The PDK used here is ASAP7 with modified .lib files: the timing, capacitance and power values were changed, while the .lef, .gds and wire RC files are unchanged. All results below are for the modified .lib, and differ from what the original PDK gives.

<file path="config.mk">
export PLATFORM = asap7
export DESIGN_NAME = vga_plot_sink
export DESIGN_NICKNAME = d
export VERILOG_FILES = /design/src/rtl/vga_plot_sink.sv
export SDC_FILE = /design/constraint.sdc
export NUM_CORES = 1
export LEC_CHECK = 0
export BUFFER_PORTS_ARGS = -buffer_cell BUFx2_ASAP7_75t_R
export CAP_MARGIN = 30
export CORE_MARGIN = 0.75
export CORE_UTILIZATION = 40
export CORNER = TC
export CTS_CLUSTER_SIZE = 30
export DETAILED_ROUTE_END_ITERATION = 10
export SETUP_SLACK_MARGIN = 15.0
export SYNTH_ARGS = -nofsm -noshare
export SYNTH_HDL_FRONTEND = slang
export SYNTH_SLANG_ARGS = --single-unit
export TC_NLDM_LIB_FILES = /design/modified/asap7sc7p5t_AO_RVT_TT_nldm_211120.lib /design/modified/asap7sc7p5t_INVBUF_RVT_TT_nldm_220122.lib /design/modified/asap7sc7p5t_OA_RVT_TT_nldm_211120.lib /design/modified/asap7sc7p5t_SIMPLE_RVT_TT_nldm_211120.lib /design/modified/asap7sc7p5t_SEQ_RVT_TT_nldm_220123.lib
export TNS_END_PERCENT = 5
</file>
<file path="constraint.sdc">
# times in ps, capacitances in fF
create_clock -name clk -period 1091 [get_ports clk]
set_input_delay 109.1 -clock clk [delete_from_list [all_inputs] [get_ports clk]]
set_output_delay 109.1 -clock clk [all_outputs]
set_load 5 [all_outputs]
</file>
<file path="src/rtl/vga_plot_sink.sv">
// Pixel-plot sink: queues plot/clear requests in order, clips and linearises
// coordinates, and drains them into a single-port framebuffer write port.
module vga_plot_sink #(
  parameter int WIDTH      = 160,
  parameter int HEIGHT     = 120,
  parameter int FIFO_DEPTH = 4,
  parameter int ADDR_W     = 15
) (
  input  logic                          clk,
  input  logic                          reset,
  input  logic [7:0]                    x,
  input  logic [7:0]                    y,
  input  logic [2:0]                    color,
  input  logic                          plot,
  input  logic                          clear_req,
  input  logic [2:0]                    clear_color,
  output logic [ADDR_W-1:0]             mem_addr,
  output logic [2:0]                    mem_data,
  output logic                          mem_we,
  input  logic                          mem_ready,
  output logic                          busy,
  output logic [$clog2(FIFO_DEPTH):0]   fifo_count,
  output logic [7:0]                    overflow_cnt,
  output logic [7:0]                    clip_cnt
);

  localparam int PTR_W = $clog2(FIFO_DEPTH);
  localparam int CNT_W = PTR_W + 1;
  localparam int ENT_W = ADDR_W + 4;
  localparam logic [ADDR_W-1:0] LAST_ADDR = ADDR_W'(WIDTH * HEIGHT - 1);
  localparam logic [ADDR_W-1:0] W_L = ADDR_W'(WIDTH);
  localparam logic [ADDR_W-1:0] H_L = ADDR_W'(HEIGHT);

  typedef enum logic [1:0] {IDLE, WRITE, CLEAR} state_t;
  state_t state, state_nxt;

  // Entry layout: {type (1 = clear), addr, color}
  logic [ENT_W-1:0] fifo_mem [FIFO_DEPTH];
  logic [PTR_W-1:0] wr_ptr, rd_ptr;
  logic [CNT_W-1:0] count;

  logic              in_range, push_req, push_ok, full, pop, accept, clipped;
  logic              next_valid, load;
  logic [ADDR_W-1:0] plot_addr;
  logic [ENT_W-1:0]  push_entry, head, next_head, load_ent;
  logic [1:0]        ov_inc;
  logic [8:0]        ov_sum;

  assign in_range   = (ADDR_W'(x) < W_L) && (ADDR_W'(y) < H_L);
  assign plot_addr  = ADDR_W'(y) * W_L + ADDR_W'(x);
  assign push_req   = clear_req | (plot & in_range);
  assign push_entry = clear_req ? {1'b1, {ADDR_W{1'b0}}, clear_color}
                                : {1'b0, plot_addr, color};
  assign full       = (count == CNT_W'(FIFO_DEPTH));
  assign push_ok    = push_req & ~full;
  assign clipped    = plot & ~clear_req & ~in_range;
  assign head       = fifo_mem[rd_ptr];
  assign accept     = mem_we & mem_ready;
  assign pop        = accept & ((state == WRITE) |
                                ((state == CLEAR) & (mem_addr == LAST_ADDR)));
  assign ov_inc     = {1'b0, clear_req & plot} + {1'b0, push_req & full};
  assign ov_sum     = {1'b0, overflow_cnt} + {7'b0, ov_inc};
  assign fifo_count = count;

  // Head after a pop: the second entry, or the entry being pushed this cycle
  // when only one was queued, so back-to-back traffic never bubbles.
  always_comb begin
    next_valid = 1'b0;
    next_head  = push_entry;
    if (count > CNT_W'(1)) begin
      next_valid = 1'b1;
      next_head  = fifo_mem[rd_ptr + PTR_W'(1)];
    end else if (push_ok) begin
      next_valid = 1'b1;
    end
  end

  assign load     = ((state == IDLE) & (count != '0)) | (pop & next_valid);
  assign load_ent = (state == IDLE) ? head : next_head;

  always_ff @(posedge clk or negedge reset) begin
    if (!reset) state <= IDLE;
    else        state <= state_nxt;
  end

  always_comb begin
    state_nxt = state;
    case (state)
      IDLE: begin
        if (count != '0) state_nxt = head[ENT_W-1] ? CLEAR : WRITE;
      end
      default: begin
        if (pop) begin
          if (next_valid) state_nxt = next_head[ENT_W-1] ? CLEAR : WRITE;
          else            state_nxt = IDLE;
        end
      end
    endcase
  end

  always_comb begin
    mem_we = (state != IDLE);
    busy   = (state != IDLE) | (count != '0);
  end

  always_ff @(posedge clk) begin
    if (push_ok) fifo_mem[wr_ptr] <= push_entry;
  end

  always_ff @(posedge clk or negedge reset) begin
    if (!reset) begin
      wr_ptr <= '0;
      rd_ptr <= '0;
      count  <= '0;
    end else begin
      if (push_ok) wr_ptr <= wr_ptr + PTR_W'(1);
      if (pop)     rd_ptr <= rd_ptr + PTR_W'(1);
      case ({push_ok, pop})
        2'b10:   count <= count + CNT_W'(1);
        2'b01:   count <= count - CNT_W'(1);
        default: count <= count;
      endcase
    end
  end

  // mem_addr doubles as the clear counter while a clear token is draining.
  always_ff @(posedge clk or negedge reset) begin
    if (!reset) begin
      mem_addr <= '0;
      mem_data <= '0;
    end else if (load) begin
      mem_addr <= load_ent[ENT_W-1] ? '0 : load_ent[ENT_W-2:3];
      mem_data <= load_ent[2:0];
    end else if (accept && state == CLEAR) begin
      mem_addr <= mem_addr + ADDR_W'(1);
    end
  end

  always_ff @(posedge clk or negedge reset) begin
    if (!reset) begin
      overflow_cnt <= '0;
      clip_cnt     <= '0;
    end else begin
      overflow_cnt <= ov_sum[8] ? 8'hFF : ov_sum[7:0];
      if (clipped && clip_cnt != 8'hFF) clip_cnt <= clip_cnt + 8'd1;
    end
  end

endmodule
</file>
<file path="asap7_excerpts/config.mk">
# Excerpt of asap7/config.mk
# The design's config.mk overrides what is set with ?=.
export DONT_USE_CELLS          = *x1p*_ASAP7* *xp*_ASAP7*
export DONT_USE_CELLS          += SDF* ICG*
export IO_PLACER_H             ?= M4
export IO_PLACER_V             ?= M5
export PLACE_DENSITY ?= 0.60
export MIN_ROUTING_LAYER       ?= M2
export MIN_CLK_ROUTING_LAYER   ?= M4
export MAX_ROUTING_LAYER       ?= M7
</file>
<file path="asap7_excerpts/tech.lef">
# Excerpt of asap7/lef/asap7_tech_1x_201209.lef
LAYER M2
  TYPE ROUTING ;
  DIRECTION HORIZONTAL ;
  WIDTH 0.018 ;
  PITCH 0.045 0.036 ;
END M2
LAYER M3
  TYPE ROUTING ;
  DIRECTION VERTICAL ;
  PITCH 0.036 ;
  WIDTH 0.018 ;
END M3
LAYER M4
  TYPE ROUTING ;
  DIRECTION HORIZONTAL ;
  PITCH 0.048 ;
  WIDTH 0.024 ;
END M4
LAYER M5
  TYPE ROUTING ;
  DIRECTION VERTICAL ;
  PITCH 0.048 ;
  WIDTH 0.024 ;
END M5
LAYER M6
  TYPE ROUTING ;
  DIRECTION HORIZONTAL ;
  PITCH 0.064 ;
  WIDTH 0.032 ;
END M6
LAYER M7
  TYPE ROUTING ;
  DIRECTION VERTICAL ;
  PITCH 0.064 ;
  WIDTH 0.032 ;
  TYPE ROUTING ;
  DIRECTION VERTICAL ;
END M7
# Excerpt of asap7/lef/asap7sc7p5t_28_R_1x_220121a.lef
SITE asap7sc7p5t
  CLASS CORE ;
  SIZE 0.054 BY 0.270 ;
END asap7sc7p5t
</file>
<file path="asap7_excerpts/setRC.tcl">
# Excerpt of asap7/setRC.tcl
# kohm/um and fF/um, for estimates until the routed wires are extracted.
set_layer_rc -layer M2 -resistance 4.62311E-02 -capacitance 1.84542E-01
set_layer_rc -layer M3 -resistance 3.63251E-02 -capacitance 1.53955E-01
set_layer_rc -layer M4 -resistance 2.03083E-02 -capacitance 1.89434E-01
set_layer_rc -layer M5 -resistance 1.93005E-02 -capacitance 1.71593E-01
set_layer_rc -layer M6 -resistance 1.18619E-02 -capacitance 1.76146E-01
set_layer_rc -layer M7 -resistance 1.25311E-02 -capacitance 1.47030E-01
set_wire_rc -signal -resistance 3.23151E-02 -capacitance 1.73323E-01
set_wire_rc -clock -resistance 5.13971E-02 -capacitance 1.44549E-01
</file>
<file path="asap7_excerpts/modified/cells.lib">
/* modified .lib: these are not the original PDK's values */
/* An excerpt, not the whole library; the values are the modified ones that the flow read. Cells:
   for some kinds of gate, the type with the most total area after synthesis of run 1. Some cells of
   the worst setup path after synthesis of run 1 are included. Some of that path's arcs have their
   delay table, with only the index points near the path's slews and loads. Where several tables fit
   an arc's edges, the slowest sets its delay; tables that set no delay on this path are left out.
   Further tables are examples, with their first few index points only. All files have the units and
   conditions of the first. Everything else is left out. */
/* /design/modified/asap7sc7p5t_AO_RVT_TT_nldm_211120.lib (modified) */
library (asap7sc7p5t_AO_RVT_TT_nldm_211120) {
  delay_model : table_lookup;
  capacitive_load_unit (1,ff);
  leakage_power_unit : "1pW";
  time_unit : "1ps";
  voltage_unit : "1V";
  nom_voltage : 0.7;
  lu_table_template (delay_template_7x7_x1) {
    variable_1 : input_net_transition;
    variable_2 : total_output_net_capacitance;
  }
  power_lut_template (power_template_7x7_x1) {
    variable_1 : input_transition_time;
    variable_2 : total_output_net_capacitance;
  }
  cell (AO21x1_ASAP7_75t_R) {
    area : 0.08748;
    leakage_power () {
      value : 66.7332;
    }
    pin (Y) {
      direction : output;
      function : "(A1 * A2) + (B)";
      timing () {
        related_pin : "A1";
        timing_sense : positive_unate;
        timing_type : combinational;
        cell_rise (delay_template_7x7_x1) {
          index_1 ("5, 10");
          index_2 ("0.72, 1.44, 2.88");
          values ( \
            "18.3431, 21.9433, 28.4854", \
            "19.5619, 23.1604, 29.6965" \
          );
        }
      }
      internal_power () {
        related_pin : "B";
        when : "(!A1 * !A2)";
        rise_power (power_template_7x7_x1) {
          index_1 ("5, 10, 20");
          index_2 ("0.72, 1.44, 2.88");
          values ( \
            "0.148576, 0.154535, 0.159414", \
            "0.142461, 0.148083, 0.153142", \
            "0.136469, 0.141208, 0.147591" \
          );
        }
      }
    }
    pin (A1) {
      direction : input;
      capacitance : 0.706152;
      rise_capacitance : 0.706152;
      fall_capacitance : 0.695298;
    }
    pin (A2) {
      direction : input;
      capacitance : 0.723925;
      rise_capacitance : 0.723925;
      fall_capacitance : 0.723405;
    }
    pin (B) {
      direction : input;
      capacitance : 0.724836;
      rise_capacitance : 0.716928;
      fall_capacitance : 0.724836;
    }
  }
}
/* /design/modified/asap7sc7p5t_INVBUF_RVT_TT_nldm_220122.lib (modified) */
library (asap7sc7p5t_INVBUF_RVT_TT_nldm_211120) {
  lu_table_template (delay_template_7x7_x1) {
    variable_1 : input_net_transition;
    variable_2 : total_output_net_capacitance;
  }
  cell (BUFx2_ASAP7_75t_R) {
    area : 0.0729;
    leakage_power () {
      value : 69.5773;
    }
    pin (Y) {
      direction : output;
      function : "A";
    }
    pin (A) {
      direction : input;
      capacitance : 0.571679;
      rise_capacitance : 0.571679;
      fall_capacitance : 0.571626;
    }
  }
  cell (BUFx3_ASAP7_75t_R) {
    area : 0.08748;
    pin (Y) {
      direction : output;
      function : "A";
      timing () {
        related_pin : "A";
        timing_sense : positive_unate;
        timing_type : combinational;
        cell_rise (delay_template_7x7_x1) {
          index_1 ("5, 10, 20");
          index_2 ("5.76, 11.52, 23.04");
          values ( \
            "27.4554, 37.3002, 56.5159", \
            "29.6523, 39.5083, 58.7101", \
            "33.7013, 43.4515, 62.6604" \
          );
        }
      }
    }
    pin (A) {
      direction : input;
      capacitance : 0.673661;
      rise_capacitance : 0.673661;
      fall_capacitance : 0.673636;
    }
  }
  cell (INVx1_ASAP7_75t_R) {
    area : 0.04374;
    leakage_power () {
      value : 25.5794;
    }
    pin (Y) {
      direction : output;
      function : "!A";
      timing () {
        related_pin : "A";
        timing_sense : negative_unate;
        timing_type : combinational;
        cell_rise (delay_template_7x7_x1) {
          index_1 ("5, 10, 20");
          index_2 ("0.72, 1.44");
          values ( \
            "6.35458, 9.05395", \
            "8.00341, 10.6866", \
            "10.6657, 14.0471" \
          );
        }
      }
    }
    pin (A) {
      direction : input;
      capacitance : 0.539337;
      rise_capacitance : 0.539337;
      fall_capacitance : 0.539093;
    }
  }
}
/* /design/modified/asap7sc7p5t_OA_RVT_TT_nldm_211120.lib (modified) */
library (asap7sc7p5t_OA_RVT_TT_nldm_211120) {
  lu_table_template (delay_template_7x7_x1) {
    variable_1 : input_net_transition;
    variable_2 : total_output_net_capacitance;
  }
  power_lut_template (power_template_7x7_x1) {
    variable_1 : input_transition_time;
    variable_2 : total_output_net_capacitance;
  }
  cell (OA211x2_ASAP7_75t_R) {
    area : 0.11664;
    leakage_power () {
      value : 76.0541;
    }
    pin (Y) {
      direction : output;
      function : "(A1 * B * C) + (A2 * B * C)";
      internal_power () {
        related_pin : "C";
        when : "(!A1 * A2 * B)";
        rise_power (power_template_7x7_x1) {
          index_1 ("5, 10, 20");
          index_2 ("1.44, 2.88, 5.76");
          values ( \
            "0.271852, 0.280782, 0.29219", \
            "0.269005, 0.278135, 0.290328", \
            "0.266977, 0.275407, 0.286867" \
          );
        }
      }
    }
    pin (A1) {
      direction : input;
      capacitance : 0.429521;
      rise_capacitance : 0.425148;
      fall_capacitance : 0.429521;
    }
    pin (A2) {
      direction : input;
      capacitance : 0.454879;
      rise_capacitance : 0.454653;
      fall_capacitance : 0.454879;
    }
    pin (B) {
      direction : input;
      capacitance : 0.346555;
      rise_capacitance : 0.346555;
      fall_capacitance : 0.341043;
    }
    pin (C) {
      direction : input;
      capacitance : 0.35592;
      rise_capacitance : 0.35592;
      fall_capacitance : 0.348353;
    }
  }
  cell (OAI21x1_ASAP7_75t_R) {
    area : 0.11664;
    pin (Y) {
      direction : output;
      function : "(!A1 * !A2) + (!B)";
      timing () {
        related_pin : "B";
        timing_sense : negative_unate;
        timing_type : combinational;
        when : "(!A1 * A2)";
        cell_rise (delay_template_7x7_x1) {
          index_1 ("10, 20, 40");
          index_2 ("0.72, 1.44, 2.88");
          values ( \
            "12.3921, 15.0374, 19.7902", \
            "16.3985, 20.0107, 25.8979", \
            "21.8138, 26.96, 35.0686" \
          );
        }
      }
    }
    pin (A1) {
      direction : input;
      capacitance : 0.978912;
      rise_capacitance : 0.978912;
      fall_capacitance : 0.965404;
    }
    pin (A2) {
      direction : input;
      capacitance : 0.838197;
      rise_capacitance : 0.838197;
      fall_capacitance : 0.838131;
    }
    pin (B) {
      direction : input;
      capacitance : 1.10061;
      rise_capacitance : 1.09872;
      fall_capacitance : 1.10061;
    }
  }
}
/* /design/modified/asap7sc7p5t_SIMPLE_RVT_TT_nldm_211120.lib (modified) */
library (asap7sc7p5t_SIMPLE_RVT_TT_nldm_211120) {
  lu_table_template (delay_template_7x7_x1) {
    variable_1 : input_net_transition;
    variable_2 : total_output_net_capacitance;
  }
  cell (AND2x2_ASAP7_75t_R) {
    area : 0.08748;
    leakage_power () {
      value : 140.799;
    }
    pin (Y) {
      direction : output;
      function : "(A * B)";
    }
    pin (A) {
      direction : input;
      capacitance : 0.512326;
      rise_capacitance : 0.512326;
      fall_capacitance : 0.498309;
    }
    pin (B) {
      direction : input;
      capacitance : 0.557901;
      rise_capacitance : 0.557586;
      fall_capacitance : 0.557901;
    }
  }
  cell (AND3x1_ASAP7_75t_R) {
    area : 0.08748;
    pin (Y) {
      direction : output;
      function : "(A * B * C)";
      timing () {
        related_pin : "A";
        timing_sense : positive_unate;
        timing_type : combinational;
        cell_rise (delay_template_7x7_x1) {
          index_1 ("10, 20, 40");
          index_2 ("2.88, 5.76");
          values ( \
            "42.7814, 57.9379", \
            "46.3898, 61.5151", \
            "52.8748, 68.027" \
          );
        }
      }
    }
    pin (A) {
      direction : input;
      capacitance : 0.62514;
      rise_capacitance : 0.624448;
      fall_capacitance : 0.62514;
    }
    pin (B) {
      direction : input;
      capacitance : 0.586196;
      rise_capacitance : 0.586196;
      fall_capacitance : 0.573567;
    }
    pin (C) {
      direction : input;
      capacitance : 0.585427;
      rise_capacitance : 0.585427;
      fall_capacitance : 0.571634;
    }
  }
  cell (FAx1_ASAP7_75t_R) {
    area : 0.20412;
    leakage_power () {
      value : 159.142;
    }
    pin (CON) {
      direction : output;
      function : "(!A * !B) + (!A * !CI) + (!B * !CI)";
      timing () {
        related_pin : "CI";
        timing_sense : negative_unate;
        timing_type : combinational;
        when : "(!A * B)";
        cell_rise (delay_template_7x7_x1) {
          index_1 ("20, 40");
          index_2 ("0.72, 1.44");
          values ( \
            "27.9393, 35.0692", \
            "35.6741, 43.0565" \
          );
        }
      }
    }
    pin (SN) {
      direction : output;
      function : "(A * B * !CI) + (A * !B * CI) + (!A * B * CI) + (!A * !B * !CI)";
    }
    pin (A) {
      direction : input;
      capacitance : 2.2837;
      rise_capacitance : 2.27911;
      fall_capacitance : 2.2837;
    }
    pin (B) {
      direction : input;
      capacitance : 2.49589;
      rise_capacitance : 2.49483;
      fall_capacitance : 2.49589;
    }
    pin (CI) {
      direction : input;
      capacitance : 1.86807;
      rise_capacitance : 1.86538;
      fall_capacitance : 1.86807;
    }
  }
  cell (NAND2x1_ASAP7_75t_R) {
    area : 0.08748;
    leakage_power () {
      value : 40.1436;
    }
    pin (Y) {
      direction : output;
      function : "(!A) + (!B)";
      timing () {
        related_pin : "A";
        timing_sense : negative_unate;
        timing_type : combinational;
        cell_fall (delay_template_7x7_x1) {
          index_1 ("10, 20, 40");
          index_2 ("1.44, 2.88, 5.76");
          values ( \
            "15.9733, 22.0577, 34.0965", \
            "19.1857, 25.678, 37.7628", \
            "23.8113, 31.4004, 44.789" \
          );
        }
      }
    }
    pin (A) {
      direction : input;
      capacitance : 0.940674;
      rise_capacitance : 0.940674;
      fall_capacitance : 0.906272;
    }
    pin (B) {
      direction : input;
      capacitance : 0.940814;
      rise_capacitance : 0.939401;
      fall_capacitance : 0.940814;
    }
  }
  cell (NOR2x1_ASAP7_75t_R) {
    area : 0.08748;
    leakage_power () {
      value : 42.6727;
    }
    pin (Y) {
      direction : output;
      function : "(!A * !B)";
      timing () {
        related_pin : "A";
        timing_sense : negative_unate;
        timing_type : combinational;
        cell_rise (delay_template_7x7_x1) {
          index_1 ("5, 10");
          index_2 ("0.72, 1.44");
          values ( \
            "10.8255, 14.098", \
            "12.5793, 15.8777" \
          );
        }
      }
    }
    pin (A) {
      direction : input;
      capacitance : 1.27173;
      rise_capacitance : 1.22395;
      fall_capacitance : 1.27173;
    }
    pin (B) {
      direction : input;
      capacitance : 1.29182;
      rise_capacitance : 1.29182;
      fall_capacitance : 1.28868;
    }
  }
  cell (OR3x1_ASAP7_75t_R) {
    area : 0.08748;
    leakage_power () {
      value : 52.3568;
    }
    pin (Y) {
      direction : output;
      function : "(A) + (B) + (C)";
      timing () {
        related_pin : "B";
        timing_sense : positive_unate;
        timing_type : combinational;
        cell_fall (delay_template_7x7_x1) {
          index_1 ("10, 20, 40");
          index_2 ("0.72, 1.44, 2.88");
          values ( \
            "32.2848, 36.3365, 43.0462", \
            "34.9917, 39.0451, 45.751", \
            "40.0544, 44.1572, 50.9181" \
          );
        }
      }
    }
    pin (A) {
      direction : input;
      capacitance : 0.632915;
      rise_capacitance : 0.632915;
      fall_capacitance : 0.630671;
    }
    pin (B) {
      direction : input;
      capacitance : 0.591776;
      rise_capacitance : 0.579665;
      fall_capacitance : 0.591776;
    }
    pin (C) {
      direction : input;
      capacitance : 0.592082;
      rise_capacitance : 0.578841;
      fall_capacitance : 0.592082;
    }
  }
  cell (TIEHIx1_ASAP7_75t_R) {
    area : 0.04374;
    leakage_power () {
      value : 0.73654;
    }
    pin (H) {
      direction : output;
      function : "1";
    }
  }
  cell (XNOR2x2_ASAP7_75t_R) {
    area : 0.16038;
    leakage_power () {
      value : 127.73;
    }
    pin (Y) {
      direction : output;
      function : "(A * B) + (!A * !B)";
      timing () {
        related_pin : "B";
        timing_sense : negative_unate;
        timing_type : combinational;
        when : "!A";
        cell_fall (delay_template_7x7_x1) {
          index_1 ("20, 40, 80");
          index_2 ("1.44, 2.88");
          values ( \
            "64.6226, 70.7823", \
            "71.2534, 77.405", \
            "80.767, 86.8741" \
          );
        }
      }
    }
    pin (A) {
      direction : input;
      capacitance : 1.08937;
      rise_capacitance : 1.0846;
      fall_capacitance : 1.08937;
    }
    pin (B) {
      direction : input;
      capacitance : 1.05319;
      rise_capacitance : 1.05319;
      fall_capacitance : 0.936062;
    }
  }
}
/* /design/modified/asap7sc7p5t_SEQ_RVT_TT_nldm_220123.lib (modified) */
library (asap7sc7p5t_SEQ_RVT_TT_nldm_220123) {
  lu_table_template (delay_template_7x7) {
    variable_1 : input_net_transition;
    variable_2 : total_output_net_capacitance;
  }
  power_lut_template (passive_power_template_7x1) {
    variable_1 : input_transition_time;
  }
  cell (DFFHQNx1_ASAP7_75t_R) {
    area : 0.2916;
    leakage_power () {
      value : 181.492;
    }
    pin (QN) {
      direction : output;
      function : "IQN";
      timing () {
        related_pin : "CLK";
        timing_sense : non_unate;
        timing_type : rising_edge;
        cell_rise (delay_template_7x7) {
          index_1 ("5, 10");
          index_2 ("0.72, 1.44, 2.88");
          values ( \
            "45.0102, 49.6882, 57.3071", \
            "46.6668, 51.3501, 58.9707" \
          );
        }
      }
    }
    pin (CLK) {
      direction : input;
      capacitance : 0.536452;
      rise_capacitance : 0.536148;
      fall_capacitance : 0.536452;
      internal_power () {
        when : "(!D * !QN)";
        fall_power (passive_power_template_7x1) {
          index_1 ("5, 10");
          values ( \
            "0.464808, 0.462028" \
          );
        }
      }
    }
    pin (D) {
      direction : input;
      capacitance : 0.631469;
      rise_capacitance : 0.631469;
      fall_capacitance : 0.627948;
    }
    ff (IQN,IQNN) {
      clocked_on : "CLK";
      next_state : "!D";
    }
  }
}
</file>
Results with the modified .lib:
# Yosys cells after proc, flatten, opt, wreduce, memory -nomap -nowiden
# Memory sizes are Yosys's and may differ from the RTL's.
# Index checks and enable logic that the tools add are counted.
[classes] n_addsub=9 multipliers=1 n_div=0 magnitude_cmp=3 n_eq_ne=8 shifts=0 muxes=17 bitwise=18 n_reduce_logical=10
[op_table] op="19-bit two-way mux" n=3
[op_table] op="15-bit two-way mux" n=3
[op_table] op="15-bit by 1-bit adder with 15-bit output, second input constant" n=1
[op_table] op="15-bit by 8-bit adder with 15-bit output" n=1
[op_table] op="15-bit == test, second input constant" n=1
[op_table] op="2-bit two-way mux" n=6
[op_table] op="1-bit bitwise AND" n=11
[op_table] op="8-bit by 3-bit multiplier with 10-bit output, second input constant" n=1
[op_table] op="8-bit by 2-bit adder with 9-bit output" n=1
[op_table] op="8-bit by 1-bit adder with 8-bit output, second input constant" n=1
[op_table] op="8-bit by 7-bit < comparator with 1-bit output, second input constant" n=1
[op_table] op="8-bit < comparator, second input constant" n=1
[op_table] op="8-bit two-way mux" n=1
[op_table] op="8-bit != test, second input constant" n=1
[op_table] op="2-bit nonzero test" n=4
[op_table] op="3-bit one-hot mux with 2 select lines" n=1
[op_table] op="2-bit by 1-bit adder with 2-bit output, second input constant" n=2
[op_table] op="2-bit by 1-bit == test with 1-bit output, second input constant" n=2
[op_table] op="2-bit == test, second input constant" n=2
[op_table] op="1-bit bitwise OR" n=4
[op_table] op="3-bit by 1-bit adder with 3-bit output, second input constant" n=1
[op_table] op="3-bit == test, second input constant" n=1
[op_table] op="3-bit by 1-bit > comparator with 1-bit output, second input constant" n=1
[op_table] op="1-bit logical AND" n=3
[op_table] op="other kinds (8)" n=12
[totals] reg_bits=43 latchBits=0 ramBits=76 mem_bits_ro=0 inputBits=27 output_inout_bits=39 elab_cells=75 memories=1
[memory_table] name="fifo_mem" depth=4 width=19 rd=2 rd_clocked_by_memory_dff=0 wr=1 line_no="38" rtl="logic [ENT_W-1:0] fifo_mem [FIFO_DEPTH];"

# Longest topological paths before layout
# Gate-level depths: netlist of run 1.
[depth] depth_word=10 depth_mapped=12 ltp_nobuf=11

# Least setup slack after synthesis of run 1
# OpenSTA, ideal clock, no wires.
[synth_path] path_kind="input to register" from="input y[2]" to="memory fifo_mem[0][17] (netlist bit)" setup_time_ps=17.0 arrival_ps=611.3 required_time_ps=1074.0 slack_ps=462.7 stages=11 n_path_buf=1 path_cell_list="BUFx3 > NAND2x1 > FAx1 > XNOR2x2 > XNOR2x2 > AND3x1 > AND3x1 > AND3x1 > XNOR2x2 > OR3x1 > OAI21x1"
[synth_via] elab_chain_cells=7 word_cells_on_any_way=10 classes_between="1 x add/sub; 1 x mul; 1 x order compare; 3 x mux; 3 x bitwise; 1 x reduce/logical"
[synth_rtl] element="start: declaration" line_no="12" rtl="input logic [7:0] y,"
[synth_rtl] element="parallel branches: the longest is 7 deep, another holds 15-bit by 8-bit adder with 15-bit output"
[synth_rtl] element="end: declaration" line_no="38"
# Parallel ways; which one is timed is not known.

# Worst setup path after layout of run 1
[layout_path] from="register rd_ptr[1]" to="register mem_addr[7]"
[layout_via] elab_chain_cells=6
[layout_rtl] element="start: declaration" line_no="39" rtl="logic [PTR_W-1:0] wr_ptr, rd_ptr;"
[layout_rtl] element="start signal: assignment" line_no="117" rtl="if (pop) rd_ptr <= rd_ptr + PTR_W'(1);"
[layout_rtl] element="2-bit by 1-bit adder with 2-bit output" line_no="72" rtl="next_head = fifo_mem[rd_ptr + PTR_W'(1)];"
[layout_rtl] element="memory read 4 x 19 bit *"
[layout_rtl] element="19-bit two-way mux" line_no="70" rtl="if (count > CNT_W'(1)) begin"
[layout_rtl] element="19-bit two-way mux *" line_no="79" rtl="assign load_ent = (state == IDLE) ? head : next_head;"
[layout_rtl] element="15-bit two-way mux *" line_no="132" rtl="mem_addr <= load_ent[ENT_W-1] ? '0 : load_ent[ENT_W-2:3];"
[layout_rtl] element="15-bit two-way mux *" line_no="131" rtl="end else if (load) begin"
[layout_rtl] element="end signal: assignment" line_no="132"
[layout_rtl] element="end signal: assignment" line_no="135" rtl="mem_addr <= mem_addr + ADDR_W'(1);"
[layout_rtl] element="end: declaration" line_no="17" rtl="output logic [ADDR_W-1:0] mem_addr,"
# Mark *: on every way between the ends. The rest lies on a longest branch, timed or not.
# A chain may end at the register's enable or synchronous reset.

# The excerpt's cells in the synthesized netlist of run 1
[synth_cells_by_type] cell="DFFHQNx1" n=76 area_um2=22.162
[synth_cells_by_type] cell="AO21x1" n=105 area_um2=9.185
[synth_cells_by_type] cell="OA211x2" n=76 area_um2=8.865
[synth_cells_by_type] cell="AND2x2" n=77 area_um2=6.736
[synth_cells_by_type] cell="NAND2x1" n=75 area_um2=6.561
[synth_cells_by_type] cell="OR3x1" n=56 area_um2=4.899
[synth_cells_by_type] cell="INVx1" n=109 area_um2=4.768
[synth_cells_by_type] cell="XNOR2x2" n=28 area_um2=4.491
[synth_cells_by_type] cell="NOR2x1" n=44 area_um2=3.849
[synth_cells_by_type] cell="BUFx2" n=48 area_um2=3.499
[synth_cells_by_type] cell="OAI21x1" n=20 area_um2=2.333
[synth_cells_by_type] cell="AND3x1" n=14 area_um2=1.225
[synth_cells_by_type] cell="FAx1" n=4 area_um2=0.816
[synth_cells_by_type] cell="BUFx3" n=8 area_um2=0.700
[synth_cells_by_type] cell="TIEHIx1" n=1 area_um2=0.044
[synth_cells_by_type] cell="types not in the excerpt (29)" n=170 area_um2=31.507
[synth_cells_by_type] cell="total" n=911 area_um2=111.639

# Cell delays on the worst setup path before layout of run 1
# OpenSTA, ideal clock, no wires.
[synth_launch] path_kind="input to register" input_arrival_ps=109.1
[synth_path_arcs] cell="BUFx3" pins="A -> Y" edges="rise -> rise" in_slew_ps=0.0 fanout=10 load_cap_fF=8.49 cell_delay_ps=29.9
[synth_path_arcs] cell="NAND2x1" pins="A -> Y" edges="rise -> fall" in_slew_ps=36.1 fanout=1 load_cap_fF=1.87 cell_delay_ps=25.1
[synth_path_arcs] cell="FAx1" pins="CI -> CON" edges="fall -> rise" in_slew_ps=28.3 fanout=1 load_cap_fF=1.08 cell_delay_ps=34.8
[synth_path_arcs] cell="XNOR2x2" pins="A -> Y" edges="rise -> fall" in_slew_ps=51.6 fanout=1 load_cap_fF=0.94 cell_delay_ps=74.1
[synth_path_arcs] cell="XNOR2x2" pins="B -> Y" edges="fall -> rise" in_slew_ps=18.0 fanout=3 load_cap_fF=2.26 cell_delay_ps=57.5
[synth_path_arcs] cell="AND3x1" pins="B -> Y" edges="rise -> rise" in_slew_ps=28.1 fanout=2 load_cap_fF=2.29 cell_delay_ps=45.5
[synth_path_arcs] cell="AND3x1" pins="A -> Y" edges="rise -> rise" in_slew_ps=33.5 fanout=5 load_cap_fF=4.54 cell_delay_ps=59.5
[synth_path_arcs] cell="AND3x1" pins="C -> Y" edges="rise -> rise" in_slew_ps=57.7 fanout=3 load_cap_fF=2.27 cell_delay_ps=49.3
[synth_path_arcs] cell="XNOR2x2" pins="B -> Y" edges="rise -> fall" in_slew_ps=33.9 fanout=4 load_cap_fF=2.37 cell_delay_ps=73.2
[synth_path_arcs] cell="OR3x1" pins="B -> Y" edges="fall -> fall" in_slew_ps=25.9 fanout=1 load_cap_fF=1.10 cell_delay_ps=38.6
[synth_path_arcs] cell="OAI21x1" pins="B -> Y" edges="fall -> rise" in_slew_ps=16.8 fanout=1 load_cap_fF=0.63 cell_delay_ps=14.7
[synth_capture] arrival_ps=611.3 required_time_ps=1074.0 slack_ps=462.7

Results with the modified .lib:
==> results of run 1 <==
[registers in the layout, indices dropped and copies added, names as in the netlist]
signal and cells:
mem_addr 15, fifo_mem 76, fifo_count 3, overflow_cnt 8, clip_cnt 8, state 2
wr_ptr 2, rd_ptr 2, mem_data 3
[stage by stage]
stage / setup slack [ps] / total power [mW] / cell area [um^2] / util / hold WS (ps)
6_report: 352.0 / 1.016 / 123.3 / 0.4488 / 39.56
5_1_grt: 323.4 / 1.051 / 123.3 / 0.4488 / 39.74
4_1_cts: 352.0 / 1.015 / 123.2 / 0.4482 / 45.43
3_5_place_dp: 355.4 / 0.8497 / 117.8 / 0.4285 / 57.21
3_3_place_gp: 356.5 / 0.8490 / 117.8 / 0.4285 / 56.66
2_1_floorplan: 462.7 / 0.7871 / 113.5 / - / 54.72
[cells in the mapped netlist, types with 3 or more instances]
| cell | instances |
|---|---|
| NOR2x1_ASAP7_75t_R | 44 |
| NAND2x1_ASAP7_75t_R | 75 |
| AO32x1_ASAP7_75t_R | 7 |
| BUFx3_ASAP7_75t_R | 8 |
| XNOR2x2_ASAP7_75t_R | 28 |
| OA211x2_ASAP7_75t_R | 76 |
| OR2x2_ASAP7_75t_R | 16 |
| AO221x1_ASAP7_75t_R | 7 |
| AOI211x1_ASAP7_75t_R | 3 |
| AND2x2_ASAP7_75t_R | 77 |
| DFFHQNx1_ASAP7_75t_R | 76 |
| OA21x2_ASAP7_75t_R | 37 |
| XOR2x2_ASAP7_75t_R | 8 |
| OR3x1_ASAP7_75t_R | 56 |
| FAx1_ASAP7_75t_R | 4 |
| AO22x1_ASAP7_75t_R | 4 |
| OAI21x1_ASAP7_75t_R | 20 |
| INVx1_ASAP7_75t_R | 109 |
| AND4x1_ASAP7_75t_R | 5 |
| OR4x1_ASAP7_75t_R | 4 |
| AO21x1_ASAP7_75t_R | 105 |
| OR5x1_ASAP7_75t_R | 3 |
| DFFASRHQNx1_ASAP7_75t_R | 43 |
| AND3x1_ASAP7_75t_R | 14 |
| AOI21x1_ASAP7_75t_R | 8 |
| OA31x2_ASAP7_75t_R | 3 |
| OA22x2_ASAP7_75t_R | 3 |
| BUFx2_ASAP7_75t_R | 48 |
[how the worst min path moves through the flow]
stage                 endpoint       startpoint  slack [ps]  cells past startpoint
2_1_floorplan  fifo_mem[2][17]  fifo_mem[2][17]          55                      1
3_3_place_gp   fifo_mem[2][17]  fifo_mem[2][17]          57                      1
3_5_place_dp   fifo_mem[0][17]  fifo_mem[0][17]          57                      1
4_1_cts            clip_cnt[4]            reset          45                      2
5_1_grt            clip_cnt[2]            reset          40                      2
6_report           clip_cnt[2]            reset          40                      2
[cell type report]
| type | count | area [um^2] |
|---|---|---|
| fill | 1491 | 151.5 |
| multi-input combinational | 621 | 63.63 |
| sequential | 119 | 38.46 |
| timing repair buffer | 73 | 5.555 |
| inverter | 110 | 4.826 |
| clock buffer | 20 | 3.703 |
| tap | 122 | 3.558 |
| tie | 43 | 1.881 |
| clock inverter | 12 | 1.720 |
[critical path: cells and delay by family, from the launching register on]
| family | cells | cell delay (ps) |
|---|---|---|
| flops | 1 | 54 |
| simple gates | 2 | 90 |
| compound gates | 6 | 377 |
| buf+inv | 2 | 194 |
[layer usage]
metal | GRT usage | wire [um]
M7 | 0 | 0
M4 | 0.01967 | 187
M6 | 0 | 0
M2 | 0.2295 | 1051
M5 | 0.01688 | 39
M3 | 0.1757 | 1152
[power by group]
part / switching [mW] / leakage [nW] / internal, mW
combinational: 0.273 / 37.0 / 0.339
clock: 0.0634 / 3.41 / 0.103
sequential: 0.0529 / 19.5 / 0.185
total: 0.389 / 60.0 / 0.627
[logic make-up (layout without fill, tap and decap cells)]
logic type / count (synthesis) / count (layout) / share of synthesized area
compound gates: 278 / 278 / 0.2672
xor+xnor: 37 / 37 / 0.05328
fa+ha+maj: 6 / 6 / 0.009664
buf+inv: 170 / 215 / 0.08515
flops: 119 / 119 / 0.3445
other cells: 1 / 43 / 0.0003918
simple gates: 300 / 300 / 0.2398
==> run summary, run 1 <==
The share of synthesized area in the top cell type comes to 0.1985. Of the available clock period, the critical path in the final layout requires 0.6773. The root buffer cell chosen for the clock tree is BUFx4_ASAP7_75t_R.

The setup path with the least slack is of type reg -> reg. The endpoint identified for the worst register-to-register timing path is mem_addr[7]. Setup repair after global routing left no endpoint under its margin. Clock-pin slew was measured on the worst setup and hold paths at 21 ps.

The count of final max-slew check failures is 0. The share of the Yosys chip area taken by registers is 0.3445. The capture point of the worst path is mem_addr[7]. The number of global-route vias before repair is 7,191.

The first-iteration detailed-routing DRC count came out at 212. Synthesis instantiated 44 different standard cells from the library. The required time at the endpoint of the critical path is 1182 ps.

The signal on the critical path passes through BUFx3 > INVx1 > OA211x2 > OR3x1 > OA211x2 > AO21x1 > NOR2x1 > OA211x2 > OA21x2 > OA22x2. The maximum clock frequency is 1353 MHz. The count of hold-fix buffers inserted at cts is 0.

The clock insertion delay at the later pin of the skew report is 112 ps. The longest clock path from root to sink contains 2 buffers. Along the worst path, the maximum fanout reaches 52. The largest individual stage delay along the critical path comes from the cell OA211x2_ASAP7_75t_R.

Using the TritonRoute via totals, the vias-per-cell ratio works out to 7.293. The count of maximum capacitance violations is 0. In the final layout, the share of cells above drive strength 1 is 0.3607. The total congestion overflow came out at 0. The I/O pin count came out at 66.

The total via count in the routed design is 8,168. Synthesis inferred 119 register bits. The most common flop cell mapped by yosys is DFFHQNx1_ASAP7_75t_R. The floorplan step set the die height to 18.21 um. The synthesized instance count came out at 911. The static leakage came out at 59.95 nW.

The instance count after placement with tap cells included came out at 1,087. In this run the worst setup path begins at rd_ptr[1]. Measured in cells, the most critical reg-to-reg path has a length of 10. Counting stages on the worst path, the most repeated cell is OA211x2_ASAP7_75t_R.

The worst path needs 739.0 ps of the cycle, external delays included. The post-route non-filler standard cell count is 1,120. The power per cell area came out at 8241 nW/um^2. The area of the placeable core is 274.8 um^2. STA classifies the critical path startpoint as a register. The antenna violation net count after detailed routing came out at 0. The critical path arrival came out at 830 ps.

The x dimension of the die came out at 18.21 um. The leading area contributor after synthesis is DFFHQNx1_ASAP7_75t_R. The post-synthesis instance area came out at 111.6 um^2. The final number of setup-violating endpoints is 0. TritonCTS built the clock tree. The final total negative setup slack is 0 ps.

The DRC violation count after routing is 0. Entering global routing, the biggest net connects 77 pins. For this run, the number of Yosys warnings is 1. The number of core rows is 61. At the pin with the least slew margin, the transition time is 228.0 ps. The sort of element at the end of the critical path is a register.

For this run, the detailed router's first-pass iteration total came to 4. The estimated wirelength of the detail-placed design came out at 1652 um. The antenna diode count came out at 0. The synthesis-to-layout area growth is 10.47%.

The die outline area is 331.5 um^2. The sink count of the clock tree came out at 119. The relative slew slack is 0.2874.

The clock skew came out at 7.142 ps. The combined global-route utilization of all metal layers came out at 0.09046. The number of buffers inserted during clock tree synthesis is 17. The number of instances resized during post-cts repair is 0. The share of flip-flops with an asynchronous set or reset came out at 0.3613. The count of buffers added by post-CTS timing repair for setup came out at 0. The largest vdd supply drop is 0.002949 V. The library cell used most frequently in the layout, excluding fill and tap cells, is INVx1_ASAP7_75t_R.

The weighted congestion at the end of routability-driven global placement came out at 0.5558. The routed wirelength normalized by instance count is 2.170 um. The first global-routing pass estimated 3744 um of wire.

The worst register-to-register path begins at rd_ptr[1]. The hold violation total from the final report is 0. The number of buffer cells added on primary ports is 65.

The class of the worst hold path is in -> async. The library cells used most frequently in the layout, excluding fill and tap cells, are INVx1_ASAP7_75t_R (109), AO21x1_ASAP7_75t_R (105), AND2x2_ASAP7_75t_R (77), OA211x2_ASAP7_75t_R (76), DFFHQNx1_ASAP7_75t_R (76). The total detailed-routing wirelength came out at 2430 um. At the end of the flow, the number of nets in the layout was 1,016. Yosys attributes the largest share of cell area to DFFHQNx1_ASAP7_75t_R (20%), DFFASRHQNx1_ASAP7_75t_R (15%), AO21x1_ASAP7_75t_R (8.2%).

In this run the register-to-register setup slack is 352 ps. The H-tree level count is 4. The worst stage delay on the critical path came out at 139 ps. Dividing the synthesized area by the synthesized cell count gives 0.1225 um^2. The starting density of the core is 0.4062. The flow ran to the end, and the final reports show no timing, DRC or antenna violations.
(Power assumes the default switching activity.)
==> run 2: changes to the inputs <==
==> constraint.sdc (replaced) <==
# times in ps, capacitances in fF
create_clock -name clk -period 720 [get_ports clk]
set_input_delay 72 -clock clk [delete_from_list [all_inputs] [get_ports clk]]
set_output_delay 72 -clock clk [all_outputs]
set_load 5 [all_outputs]
Results with the modified .lib:
==> run 2 against run 1 <==
Core utilization is 0.36 points higher; register-to-register slack worse by 210 ps; clock power is 54% higher; combinational power is 50% higher; global-route usage is 0.12 points higher; routed wire length is 1.6% higher; clock-buffer cell count is 1 lower; maximum frequency is 27% higher; die area stayed put; clock skew is 0.50 ps higher; via count is 0.18% lower.
==> run summary, run 2 (same netlist as run 1, synthesis figures left out) <==
The x dimension of the die came to 18.21 um (unchanged). The required time at the endpoint of the critical path is 821 ps (-360 ps). In this run the critical register-to-register path is launched from fifo_count[1]. The instance count after placement with tap cells included is 1,093 (+0.55%). The sink count of the clock tree came out at 119 (unchanged). The relative slew slack came out at 0.2391 (-0.04828). The actual slew at the worst max-slew pin came out at 243.5 ps (+15.45 ps). The number of filler instances in the final layout came to 1,449 (-2.8%). In this run the worst hold path is classified as in -> async. The clock insertion delay at the later pin of the skew report came to 112 ps (about the same). The static leakage came out at 60.35 nW (+0.66%).

The count of final max-slew check failures is 0 (unchanged). The area used by multi-input combinational logic is 63.63 um^2 (unchanged). The antenna diode count came out at 0 (unchanged). Setup repair after global routing left no endpoint under its margin. The count of buffers added by post-CTS timing repair for setup is 0 (unchanged).

The post-route clock period utilization came out at 0.8055 (+0.1281). The number of buffers inserted during clock tree synthesis is 17 (unchanged). The number of instances resized during post-cts repair was 0 (unchanged). The first-iteration detailed-routing DRC count came out at 165 (-22%).

The synthesis-to-layout area growth came out at 11.36%. The largest vdd supply drop came out at 0.004978 V (+69%). The largest registers in the layout are fifo_mem x76, mem_addr x15. The largest fanout on the critical path came out at 14 (-73%). The first-pass GRT wire length is 3774 um (+0.80%). The combined global-route utilization of all metal layers came out at 0.09169 (+0.001231).

The critical path arrival is 681 ps (-148 ps). The I/O pin count is 66 (unchanged). The total congestion overflow came out at 0 (unchanged). The weighted congestion at the end of routability-driven global placement was 0.5472 (-1.5%).

The number of optimization iterations in the first detailed-route pass came to 3 (-1). The power per cell area came out at 12,440 nW/um^2 (+51%). The total detailed-routing wirelength came out at 2470 um (+1.6%).

The number of core rows is 61 (unchanged). The worst setup path is launched from a register. The most flop-heavy register is fifo_mem. The path depth of the worst reg2reg path came out at 7 (-3). The net count of the finished layout came out at 1,021 (+0.49%). The pin count of the biggest net entering global routing was 56 (-27%). The estimated wirelength of the detail-placed design was 1671 um (+1.1%).

The run finished with clean final reports. The start-to-end type of the worst setup path is reg -> reg. The total via count in the routed design came to 8,153 (-0.18%). The hold violation total from the final report came out at 0 (unchanged). The sequential cell area is 38.46 um^2 (unchanged).

The final number of setup-violating endpoints is 0 (unchanged). The DRC violation count after routing came out at 0 (unchanged). The top cell types in the final layout, fill and taps aside, are INVx1_ASAP7_75t_R (109), AO21x1_ASAP7_75t_R (105), AND2x2_ASAP7_75t_R (77), OA211x2_ASAP7_75t_R (76), DFFHQNx1_ASAP7_75t_R (76).

The count of maximum capacitance violations came out at 0 (unchanged). The antenna violation net count after detailed routing is 0 (unchanged). The setup slack on the worst flop-to-flop path was 140 ps (-212 ps). The number of buffers between clock root and the deepest sink is 2 (unchanged).

The number of global-route vias before repair came to 7,096 (-1.3%). The shortest clock period the worst path allows after layout came out at 579.9 ps (-159.0 ps). The setup slack of the critical path after layout is 140.1 ps (-212.0 ps).

The maximum clock frequency is 1724 MHz (+27%). The post-route non-filler standard cell count was 1,125 (+0.45%). The start point of the critical path is fifo_count[1]. The routed wirelength normalized by instance count was 2.196 um (+1.2%). The flip-flop count of the largest register, all copies and words added came to 76 (unchanged). The overall die height was 18.21 um (unchanged). The worst setup path is captured at a register. TritonCTS built the clock tree. The die outline area is 331.5 um^2 (unchanged). The average via count per standard cell came out at 7.247 (-0.63%).

The final total negative setup slack is 0 ps (unchanged). The H-tree level count came out at 4 (unchanged). The tree is rooted in a BUFx4_ASAP7_75t_R. The clock skew came out at 7.638 ps (+0.4955 ps). The count of hold-fix buffers inserted at cts came to 0 (unchanged). The number of buffer cells added on primary ports came out at 65 (unchanged). The share of layout cells above drive strength 1 was 0.3639 (+0.003187). The post-place setup slack came out at 90.67 ps (-264.7 ps).

The commonest non-fill, non-tap cell in the layout is INVx1_ASAP7_75t_R. The clock transition at the register clock pins on the worst setup and hold paths after CTS came to 22 ps (about the same). The area of the placeable core is 274.8 um^2 (unchanged). The starting density of the core was 0.4062 (unchanged).
[run 2: power by group]
group / switching [mW] / internal [mW] / total, mW
registers: 0.0865 / 0.281 / 0.367
logic: 0.407 / 0.515 / 0.921
clock network: 0.102 / 0.156 / 0.258
[run 2: worst paths after layout]
path,endpoint
min,clip_cnt[2]
max reg2reg,mem_addr[7]
max in group asynchronous,mem_addr[10]
min reg2reg,fifo_mem[0][17]
max,mem_addr[7]
min in group clk,fifo_mem[2][3]
[run 2: final cells by class]
type / instances / share of cell area
sequential: 119 / 0.3094
tap: 122 / 0.02861
multi-input combinational: 621 / 0.5118
clock inverter: 13 / 0.01958
clock buffer: 19 / 0.02897
tie: 43 / 0.01513
inverter: 110 / 0.03882
timing repair buffer: 78 / 0.04773
[run 2: stage by stage]
step	hold slack, ps	area, um^2	util	total power, mW
3_3_place_gp	56.33	118.3	0.4304	1.293
6_report	8.572	124.3	0.4524	1.547
3_5_place_dp	56.68	118.3	0.4304	1.294
5_1_grt	6.973	124.3	0.4524	1.602
4_1_cts	10.20	124.3	0.4524	1.550
2_1_floorplan	51.68	113.5	-	1.193
[run 2: per-layer routing]
metal	global-route usage	vias to the layer above	wire length [um]
M4	0.02279	50	178
M7	0	-	0
M5	0.02038	0	46
M2	0.2309	4558	1095
M1	-	3192	-
M3	0.1748	353	1150
M6	0	0	0
[run 2: worst max-delay path, stage by stage (launching register included)]
cell	delay, ps
DFFASRHQNx1_ASAP7_75t_R	96
NAND2x1_ASAP7_75t_R	91
OA211x2_ASAP7_75t_R	76
AO21x1_ASAP7_75t_R	29
NOR2x1_ASAP7_75t_R	61
OA211x2_ASAP7_75t_R	120
OA21x2_ASAP7_75t_R	49
OA22x2_ASAP7_75t_R	42
==> run 3: changes to the inputs <==
==> constraint.sdc (replaced) <==
# times in ps, capacitances in fF
create_clock -name clk -period 580 [get_ports clk]
set_input_delay 58 -clock clk [delete_from_list [all_inputs] [get_ports clk]]
set_output_delay 58 -clock clk [all_outputs]
set_load 5 [all_outputs]
Results with the modified .lib:
==> run 3 against run 2 <==
Register-to-register slack got worse by 110 ps; final cell count grew 2.6%; die area stayed put; critical path depth up 2; sequential share of layout area fell by 0.42 points; sequential cell count did not move; maximum frequency increased by 6.3%; sequential power up 24%; clock skew shrank 0.70 ps; setup slack lost 110 ps; first-iteration DRC count rose by 3.6%; routed wire length down 0.93%.
==> run summary, run 3 (same netlist as run 1, synthesis figures left out) <==
For this design, the slowest cell found on the critical path is DFFASRHQNx1_ASAP7_75t_R. The average via count per standard cell came to 7.089 (-2.2%). The largest fanout on the critical path is 19 (+5).

The fraction of power consumed by the clock network is 0.161 (-0.006). The required time at the endpoint of the critical path is 670 ps (-152 ps). The internal cell power is 1.214 mW (+28%). The estimated wirelength of the detail-placed design came out at 1721 um (+3.0%). The number of buffers between clock root and the deepest sink is 2 (unchanged). In this run the worst setup path begins at mem_addr[1].

The endpoint identified for the worst register-to-register timing path is mem_addr[7]. The number of core rows is 61 (unchanged). The worst stage delay on the critical path came out at 74 ps (-46 ps). The relative slew slack came out at 0.4110 (+0.1719).

The starting density of the core is 0.4062 (unchanged). The antenna diode count came to 0 (unchanged). The post-route clock period utilization was 0.9403 (+0.1348). The post-route cell area came to 126.0 um^2 (+1.4%). The placement-stage cell area is 120.8 um^2 (+2.1%). The setup slack on the worst flop-to-flop path came out at 35 ps (-105 ps).

The top cell types in the final layout, fill and taps aside, are INVx1_ASAP7_75t_R (110), AO21x1_ASAP7_75t_R (105), AND2x2_ASAP7_75t_R (77), OA211x2_ASAP7_75t_R (76), DFFHQNx1_ASAP7_75t_R (76). The net count of the finished layout came out at 1,050 (+2.8%). The largest vdd supply drop came out at 0.008765 V (+76%). The logic depth of the worst path, buffers included came out at 9 (+2).

The flip-flop count of the largest register, all copies and words added is 76 (unchanged). In this run the worst setup path terminates at mem_addr[7]. The sum of buffers and inverters on the critical path came to 1 (+1). The clock insertion delay at the later pin of the skew report came out at 111 ps (about the same). The clock transition at the register clock pins on the worst setup and hold paths after CTS was 20 ps (-2 ps).

The post-route non-filler standard cell count came out at 1,154 (+2.6%). The total congestion overflow was 0 (unchanged). The critical path arrival came out at 635 ps (-46 ps).

The count of final max-slew check failures came out at 0 (unchanged). The critical path in this run is classified as reg -> reg. The I/O pin count is 66 (unchanged). The routed wirelength normalized by instance count is 2.120 um (-3.4%). The final number of setup-violating endpoints came out at 0 (unchanged). The number of optimization iterations in the first detailed-route pass came out at 4 (+1). The actual slew at the worst max-slew pin is 188.5 ps (-55.01 ps). The DRC violation count after routing is 0 (unchanged). The total via count in the routed design is 8,181 (+0.34%).

The share of the core filled with cells is 0.4585 (+0.006154). The x dimension of the die was 18.21 um (unchanged). The path class of the tightest hold or removal check is in -> reg. The shortest clock period the worst path allows after layout is 545.4 ps (-34.56 ps). The antenna violation net count after detailed routing came to 0 (unchanged). The combined global-route utilization of all metal layers is 0.09228 (+0.0005967). The largest registers in the layout are fifo_mem x76, mem_addr x15. The clock skew came out at 6.942 ps (-0.6955 ps). The count of maximum capacitance violations came out at 0 (unchanged). Counting flops per register, the top entry is fifo_mem. The net switching power is 727.3 uW (+22%). The number of global-route vias before repair came to 7,198 (+1.4%). The number of buffer cells added on primary ports is 65 (unchanged). The first-pass GRT wire length was 3803 um (+0.77%). In this design, the largest share of critical-path delay is due to simple AND/OR/NAND/NOR gates. The power per cell area is 15,410 nW/um^2 (+24%). The H-tree level count is 4 (unchanged). The count of buffers added by post-CTS timing repair for setup came out at 0 (unchanged).

The type of origin of the critical path is a register. The startpoint identified for the worst hold timing path is x[3]. The die outline area is 331.5 um^2 (unchanged). The maximum clock frequency was 1834 MHz (+6.3%). Setup repair after global routing left no endpoint under its margin. The overall die height came out at 18.21 um (unchanged). STA classifies the critical path endpoint as a register. The commonest non-fill, non-tap cell in the layout is INVx1_ASAP7_75t_R. The hold violation total from the final report is 0 (unchanged). The share of layout cells above drive strength 1 was 0.3818 (+0.01787). The fraction of power consumed by sequential logic is 0.234 (-0.003). The pin count of the biggest net entering global routing came out at 77 (+38%). The weighted congestion at the end of routability-driven global placement came out at 0.5516 (+0.80%). The critical path goes through OR3x1 > OR4x1 > OR5x1 > AOI211x1 > AOI21x1 > BUFx3 > NAND2x1 > OA21x2 > OA22x2.

The static leakage came out at 62.44 nW (+3.5%). The combinational share of power is 0.604 (+0.008). In this run the critical register-to-register path is launched from mem_addr[1]. The switching portion of total power came out at 0.3746 (-0.01020).

The synthesis-to-layout area growth came out at 12.88%. The final total negative setup slack was 0 ps (unchanged). The number of buffers inserted during clock tree synthesis came out at 17 (unchanged).

The clock root buffer is BUFx4_ASAP7_75t_R. The run finished with clean final reports. The total detailed-routing wirelength is 2447 um (-0.93%). The instance count after placement with tap cells included is 1,118 (+2.3%).

The path depth of the worst reg2reg path is 9 (+2). The first-iteration detailed-routing DRC count came to 171 (+3.6%). The sink count of the clock tree came out at 119 (unchanged). The area of the placeable core is 274.8 um^2 (unchanged).

The CTS tree is built.
==> run 3: cell count changes in the layout (fill, tap and decap cells not counted), moves of 3 or more <==
cell	previous run	this run
INVx3_ASAP7_75t_R	0	5
BUFx4f_ASAP7_75t_R	2	5
INVx5_ASAP7_75t_R	5	0
BUFx3_ASAP7_75t_R	12	34
BUFx6f_ASAP7_75t_R	1	4
BUFx2_ASAP7_75t_R	65	69
==> run 3: how the worst min path moves through the flow <==
| stage | cells past startpoint | end |
|---|---|---|
| finish | 3 | fifo_mem[3][6] |
| global route | 3 | fifo_mem[1][6] |
| CTS | 3 | fifo_mem[2][6] |
| detailed placement | 1 | fifo_mem[2][17] |
| global placement | 1 | fifo_mem[0][17] |
| floorplan | 0 | clip_cnt[0] |
==> run 3: final cells by class <==
type | instances | area, um^2
inverters | 110 | 4.826
well taps | 122 | 3.558
repair buffers | 107 | 8.588
multi-input cells | 621 | 63.74
fillers | 1520 | 148.8
clock inverters | 9 | 0.9040
flip-flops and latches | 119 | 38.46
tie cells | 43 | 1.881
clock buffers | 23 | 4.053
==> run 3: metrics by stage <==
step / hold WS [ps] / worst slack [ps] / total power, mW
after detailed placement: 57.10 / 14.80 / 1.634
after global routing: 2.840 / 21.57 / 2.010
after CTS: 3.438 / 34.96 / 1.945
after floorplan: 37.68 / 18.16 / 1.481
final: 7.015 / 34.62 / 1.942
after global placement: 56.44 / 18.91 / 1.630
==> run 3: per-layer routing <==
metal	vias up	part of all wire	routed length (um)	track usage
M1	3250	-	-	-
M2	4511	0.43	1054	0.2336
M3	377	0.47	1147	0.1770
M4	43	0.085	209	0.02267
M5	0	0.014	35	0.01826
M6	0	0	0	0
M7	-	0	0	0
==> run 3: repair_timing <==
item / in CTS / in global routing
endpoints found under the setup margin: 0 / 0
hold buffers: 4 / 0
gates resized for setup: 0 / 0
endpoints found under the hold margin: 13 / 0
==> run 3: worst reg2reg max path, delay by kind of cell, from the launching register on <==
| family | cells | stage delay [ps] |
|---|---|---|
| simple gates | 4 | 246 |
| compound gates | 4 | 154 |
| flops | 1 | 74 |
| buf+inv | 1 | 51 |
==> run 3: power by group through the flow <==
stage	registers [mW]	logic [mW]	clock network, mW
finish	0.455	1.17	0.313
global route	0.463	1.22	0.324
CTS	0.455	1.17	0.316
detailed placement	0.462	1.17	0
global placement	0.463	1.17	0
floorplan	0.439	1.04	0
